===== src/rtl/vid_gen_pkg.sv =====
// Shared types and the pattern generator for the synthetic video source.
// The pixel value depends only on the pattern, position and frame count.
package vid_gen_pkg;

  localparam int PIX_W = 16;

  typedef enum logic [1:0] {
    IDLE  = 2'd0,
    RUN   = 2'd1,
    DRAIN = 2'd2
  } state_t;

  typedef enum logic [1:0] {
    PAT_HRAMP   = 2'd0,
    PAT_VRAMP   = 2'd1,
    PAT_CHECKER = 2'd2,
    PAT_MOVING  = 2'd3
  } pattern_t;

  function automatic logic [PIX_W-1:0] pattern_pixel(
    input pattern_t         pat,
    input logic [PIX_W-1:0] x,
    input logic [PIX_W-1:0] y,
    input logic [PIX_W-1:0] fc
  );
    logic [PIX_W-1:0] pix;
    case (pat)
      PAT_HRAMP:   pix = x;
      PAT_VRAMP:   pix = y;
      PAT_CHECKER: pix = (x[4] ^ y[4]) ? {PIX_W{1'b1}} : {PIX_W{1'b0}};
      default:     pix = x + y + fc;
    endcase
    return pix;
  endfunction

endpackage


===== src/rtl/vid_timing_cnt.sv =====
// Pixel-divider, column and line counters for one video frame.
// Exposes the position for the next clock so outputs can be registered with it.
module vid_timing_cnt #(
  parameter int PIX_DIV      = 4,
  parameter int ACTIVE_PIX   = 320,
  parameter int HBLANK_PIX   = 32,
  parameter int ACTIVE_LINES = 256,
  parameter int VBLANK_LINES = 8,
  parameter int DIV_W        = $clog2(PIX_DIV),
  parameter int X_W          = $clog2(ACTIVE_PIX + HBLANK_PIX),
  parameter int Y_W          = $clog2(ACTIVE_LINES + VBLANK_LINES)
) (
  input  logic             clk,
  input  logic             rst,
  input  logic             step,
  output logic [DIV_W-1:0] div_next,
  output logic [X_W-1:0]   x_next,
  output logic [Y_W-1:0]   y_next,
  output logic             last
);

  localparam int H_TOTAL = ACTIVE_PIX + HBLANK_PIX;
  localparam int V_TOTAL = ACTIVE_LINES + VBLANK_LINES;

  logic [DIV_W-1:0] div_reg;
  logic [X_W-1:0]   x_reg;
  logic [Y_W-1:0]   y_reg;
  logic             div_wrap, x_wrap, y_wrap;

  assign div_wrap = (div_reg == DIV_W'(PIX_DIV - 1));
  assign x_wrap   = (x_reg == X_W'(H_TOTAL - 1));
  assign y_wrap   = (y_reg == Y_W'(V_TOTAL - 1));
  assign last     = div_wrap & x_wrap & y_wrap;

  // Without a step the counters collapse to the frame origin, ready for a restart.
  always_comb begin
    div_next = '0;
    x_next   = '0;
    y_next   = '0;
    if (step) begin
      div_next = div_wrap ? '0 : div_reg + 1'b1;
      x_next   = x_reg;
      y_next   = y_reg;
      if (div_wrap) begin
        x_next = x_wrap ? '0 : x_reg + 1'b1;
        if (x_wrap) begin
          y_next = y_wrap ? '0 : y_reg + 1'b1;
        end
      end
    end
  end

  always_ff @(posedge clk) begin
    if (rst) begin
      div_reg <= '0;
      x_reg   <= '0;
      y_reg   <= '0;
    end else begin
      div_reg <= div_next;
      x_reg   <= x_next;
      y_reg   <= y_next;
    end
  end

endmodule


===== src/rtl/vid_pattern_gen.sv =====
// Test-pattern video source: run/drain FSM, registered bus outputs, frame counter.
// Frames always complete once started; only rst cuts one short.
module vid_pattern_gen
  import vid_gen_pkg::*;
#(
  parameter int PIX_DIV      = 4,
  parameter int ACTIVE_PIX   = 320,
  parameter int HBLANK_PIX   = 32,
  parameter int ACTIVE_LINES = 256,
  parameter int VBLANK_LINES = 8
) (
  input  logic              clk,
  input  logic              rst,
  input  logic              enable,
  input  logic [1:0]        pattern_sel,
  output logic [PIX_W-1:0]  vid_pixel,
  output logic              vid_pixsync,
  output logic              vid_hblank,
  output logic              vid_vblank,
  output logic              frame_start,
  output logic [15:0]       frame_count,
  output logic              busy
);

  localparam int DIV_W = $clog2(PIX_DIV);
  localparam int X_W   = $clog2(ACTIVE_PIX + HBLANK_PIX);
  localparam int Y_W   = $clog2(ACTIVE_LINES + VBLANK_LINES);

  state_t           state_reg, state_next;
  pattern_t         pat_reg, pat_next;
  logic [15:0]      fc_next;
  logic [DIV_W-1:0] div_next;
  logic [X_W-1:0]   x_next;
  logic [Y_W-1:0]   y_next;
  logic             last, running, step, frame_end, start;
  logic             h_act, v_act, active;

  vid_timing_cnt #(
    .PIX_DIV      (PIX_DIV),
    .ACTIVE_PIX   (ACTIVE_PIX),
    .HBLANK_PIX   (HBLANK_PIX),
    .ACTIVE_LINES (ACTIVE_LINES),
    .VBLANK_LINES (VBLANK_LINES),
    .DIV_W        (DIV_W),
    .X_W          (X_W),
    .Y_W          (Y_W)
  ) u_cnt (
    .clk      (clk),
    .rst      (rst),
    .step     (step),
    .div_next (div_next),
    .x_next   (x_next),
    .y_next   (y_next),
    .last     (last)
  );

  assign running   = (state_reg != IDLE);
  assign step      = running & ~last;
  assign frame_end = running & last;
  assign start     = enable & (~running | frame_end);
  assign fc_next   = frame_end ? frame_count + 1'b1 : frame_count;
  assign pat_next  = start ? pattern_t'(pattern_sel) : pat_reg;

  // Mid-frame, enable only picks between RUN and DRAIN; the timing is identical.
  always_comb begin
    state_next = IDLE;
    if (enable)
      state_next = RUN;
    else if (step)
      state_next = DRAIN;
  end

  assign active = (state_next != IDLE);
  assign h_act  = (x_next < X_W'(ACTIVE_PIX));
  assign v_act  = (y_next < Y_W'(ACTIVE_LINES));

  always_ff @(posedge clk) begin
    if (rst) begin
      state_reg   <= IDLE;
      pat_reg     <= PAT_HRAMP;
      frame_count <= '0;
      frame_start <= 1'b0;
      busy        <= 1'b0;
      vid_pixel   <= '0;
      vid_pixsync <= 1'b0;
      vid_hblank  <= 1'b1;
      vid_vblank  <= 1'b1;
    end else begin
      state_reg   <= state_next;
      pat_reg     <= pat_next;
      frame_count <= fc_next;
      frame_start <= start;
      busy        <= active;
      if (active) begin
        vid_hblank  <= ~h_act;
        vid_vblank  <= ~v_act;
        vid_pixsync <= (div_next == '0) & h_act & v_act;
        // Pixel value is refreshed at the start of each pixel period and held after.
        if (div_next == '0) begin
          vid_pixel <= (h_act & v_act)
                     ? pattern_pixel(pat_next, PIX_W'(x_next), PIX_W'(y_next), fc_next)
                     : '0;
        end
      end else begin
        vid_pixel   <= '0;
        vid_pixsync <= 1'b0;
        vid_hblank  <= 1'b1;
        vid_vblank  <= 1'b1;
      end
    end
  end

endmodule


===== config.mk =====
export PLATFORM = asap7
export DESIGN_NAME = vid_pattern_gen
export DESIGN_NICKNAME = d
export VERILOG_FILES = /design/src/rtl/vid_gen_pkg.sv /design/src/rtl/vid_timing_cnt.sv /design/src/rtl/vid_pattern_gen.sv
export SDC_FILE = /design/constraint.sdc
export NUM_CORES = 1
export LEC_CHECK = 0
export ABC_AREA = 1
export BUFFER_PORTS_ARGS = -buffer_cell BUFx2_ASAP7_75t_R
export CAP_MARGIN = 40
export CORE_MARGIN = 0.5
export CORE_UTILIZATION = 33
export CORNER = BC
export DETAILED_ROUTE_END_ITERATION = 12
export GPL_ROUTABILITY_DRIVEN = 0
export HOLD_SLACK_MARGIN = 15.0
export PLACE_DENSITY_LB_ADDON = 0.1
export RECOVER_POWER = 25
export SYNTH_ARGS = -nofsm -noshare
export SYNTH_HDL_FRONTEND = slang
export SYNTH_SLANG_ARGS = --single-unit

===== constraint.sdc =====
# times in ps, capacitances in fF
create_clock -name clk -period 610 [get_ports clk]
set_input_delay 183 -clock clk [delete_from_list [all_inputs] [get_ports clk]]
set_output_delay 183 -clock clk [all_outputs]
set_load 1 [all_outputs]

==> results.md <==
- Global route overflow: 0
- Seq cells post-synth: 61
- Largest net degree at the start of global routing: 23
- DR WL M3: 556 µm
- Iter 0 DRT Violations: 59
- Tcrit/Tclk final: 83.1%
- Total global-route track usage: 7.48%
- DR pass1 iterations: 2
- Nets: 562
- # diodes: 0
- Placed Area: 66.1 µm²
- Final max-slew violation count: 0
- Setup TNS: 0 ps
- PostCTS Resize Cnt: 0
- Worst-skew pair later-pin latency: 47 ps
- Post-route cell area: 68.1 µm²
- Final Setup Violations: 0
- Top layer in use: M5
- Io pins: 42
- DRC errors left: 0
- Worst Max-Slew Pin Slew: 132 ps
- VDD IR-drop max: 0.00156 V
- Synth area leaders: DFFHQNx1 (29%), NOR2x1 (7.9%), AND2x2 (6.2%)
- CTS tree: built
- CP startpoint kind: flop
- DR WL/cell: 1.91 µm
- Filler cell count in the final layout: 898
- Routed vias/inst: 6.23
- Vias in the first global route: 3681
- RSZ-0062 raised after global routing: false
- Crit path DAT: 544 ps
- Biggest regs: frame_count x16, vid_pixel x16
- CP max FO: 11
- Rows: 50
- H-Tree Depth: 3
- Leak: 43.9 nW
- Total of max-cap violations: 0
- Die ar.: 215 µm²
- Area Growth Syn to Fin: 10.3%
- Via count: 4055
- Sw Share: 22.2%
- Most frequent cells in the layout: INVx1 (86), DFFHQNx1 (61), NOR2x1 (59)
- Sequential power share: 44.9%
- Synth warn: 1
- Post-route ant nets: 0
- Synth Flop Type: DFFHQNx1
- Num CTS Buffers: 9
- WL M4: 92 µm
- Port Buffer Count: 41
- Syn Inst Count: 509
- Post-synth top area share: 28.8%
- Commonest non-fill, non-tap cell in the layout: INVx1
- Fin. Hold Viols: 0
- Die Height: 14.7 µm
- Post-synth cell types: 44
- Placed Instances: 636
- Fmax: 1970 MHz
- Root buf cell: BUFx4
- First-pass GRT wire length: 1940 µm
- Initial Utilization: 33.6%
- Asr flop ratio synth: 0%
- Syn nets: 524
- Worst hold path class: flop to flop
- Post-Syn Area: 61.7 µm²
- CTS Hold Bufs: 0
- Crit Path Class: flop to flop
- Cell taking the most area after synthesis: DFFHQNx1
- Clock Power Share: 48.5%
- M2 wire length: 566 µm
- Proportion of layout cells with a drive suffix above 1: 30.3%
- Gate power share: 6.5%
- Final min period: 507 ps
- Worst relative slew slack: 58.7%
- Status: completed
- Clock Tree Buf Depth: 2
- Clock skew: 2.99 ps
- Power Dens Cells: 5000 nW/µm²
- CP Data Required Time: 647 ps
- Internal Power: 0.264 mW
- Post-Layout Cell Count: 651
- Core footprint: 184 µm²
- Sequential area share after synthesis: 28.8%
- Tot Pwr: 0.340 mW
- Sink Count: 61
- Die X: 14.7 µm
- Clock transition at the registers of the reported paths: 17 ps
- Setup Buffers After CTS: 0
- Crit end category: flop
- HPWL after DPL: 1000 µm
- Syn_area_per_cell: 0.121 µm²
- Sw power: 0.0755 mW
- Final wirelength: 1240 µm
-- layout make-up --
type                    instances  area (µm²)  area share (%)
flip-flops and latches         61        17.8            26.1
multi-input cells             337        37.4            54.9
repair buffers                 41        2.99            4.39
clock buffers                  15        2.45            3.60
inverters                      97        4.56            6.70
well taps                     100        2.92            4.28
-- stage by stage --
step / setup WS (ps) / hold slack, ps / util [%]
after floorplan: 144 / 34.0 / -
after global placement: 127 / 35.2 / 36.0
after detailed placement: 121 / 35.3 / 36.0
after CTS: 124 / 35.5 / 37.3
after global routing: 82.2 / 36.6 / 37.1
final: 103 / 35.3 / 37.1
-- synthesized netlist by cell type, types with 4 or more instances --
cell and instances:
BUFx2 7, INVx1 85, AND2x2 44, AOI21x1 11, OAI21x1 22, DFFHQNx1 61
AND3x1 23, XNOR2x2 4, NAND2x2 11, NOR3x1 12, NOR2x2 11, NAND3x1 12
AO21x1 25, FAx1 10, OA21x2 10, NAND2x1 39, AO22x2 4, XOR2x2 15
INVx2 7, NOR2x1 56
-- critical path: stages (launching register included) --
cell and delay [ps]:
DFFHQNx1 45, NOR2x1 21, NAND2x1 33, NOR2x2 15, NAND3x1 19, NAND2x1 42
INVx4 24, AND3x1 30, FAx1 54, NAND2x1 26, OA21x2 19, AO21x1 17
NAND2x1 9, AO21x1 21, OAI21x1 14, AOI21x1 10, NAND2x1 14, NAND2x1 13
NOR2x1 10, XOR2x2 27, AOI21x1 8, OAI21x1 11
-- power by group through the flow --
| stage | clock, mW | combinational (mW) | sequential, mW |
|---|---|---|---|
| finish | 0.165 | 0.0222 | 0.153 |
| CTS | 0.168 | 0.0232 | 0.153 |
| global route | 0.172 | 0.0234 | 0.153 |
| floorplan | 0 | 0.0203 | 0.158 |
| detailed placement | 0 | 0.0231 | 0.158 |
| global placement | 0 | 0.0232 | 0.158 |
-- final timing paths --
check                                 startpoint       endpoint  slack, ps  depth (start not counted)
worst min register to register      vid_pixel[2]   vid_pixel[2]         35                          1
worst max register to register  u_cnt.div_reg[0]  vid_pixel[14]        103                         21
worst max-delay path            u_cnt.div_reg[0]  vid_pixel[14]        103                         21
worst min-delay path                vid_pixel[2]   vid_pixel[2]         35                          1
-- routing by layer --
layer	vias to the layer above	global-route usage (%)
M6	0	0
M5	0	1.86
M3	148	13.3
M1	1646	-
M2	2227	18.6
M4	34	2.96
M7	-	0
-- cells by family (layout without fill, tap and decap cells) --
kind of cell | Yosys count | count (layout) | share of synthesized area [%]
adders and majority gates | 10 | 10 | 3.31
AOI/OAI and AO/OA | 88 | 88 | 16.0
DFF | 61 | 61 | 28.8
and+or+nand+nor | 219 | 219 | 36.8
buffers and inverters | 111 | 153 | 9.83
xor gates and xnor gates | 20 | 20 | 5.22
(Power assumes the default switching activity.)
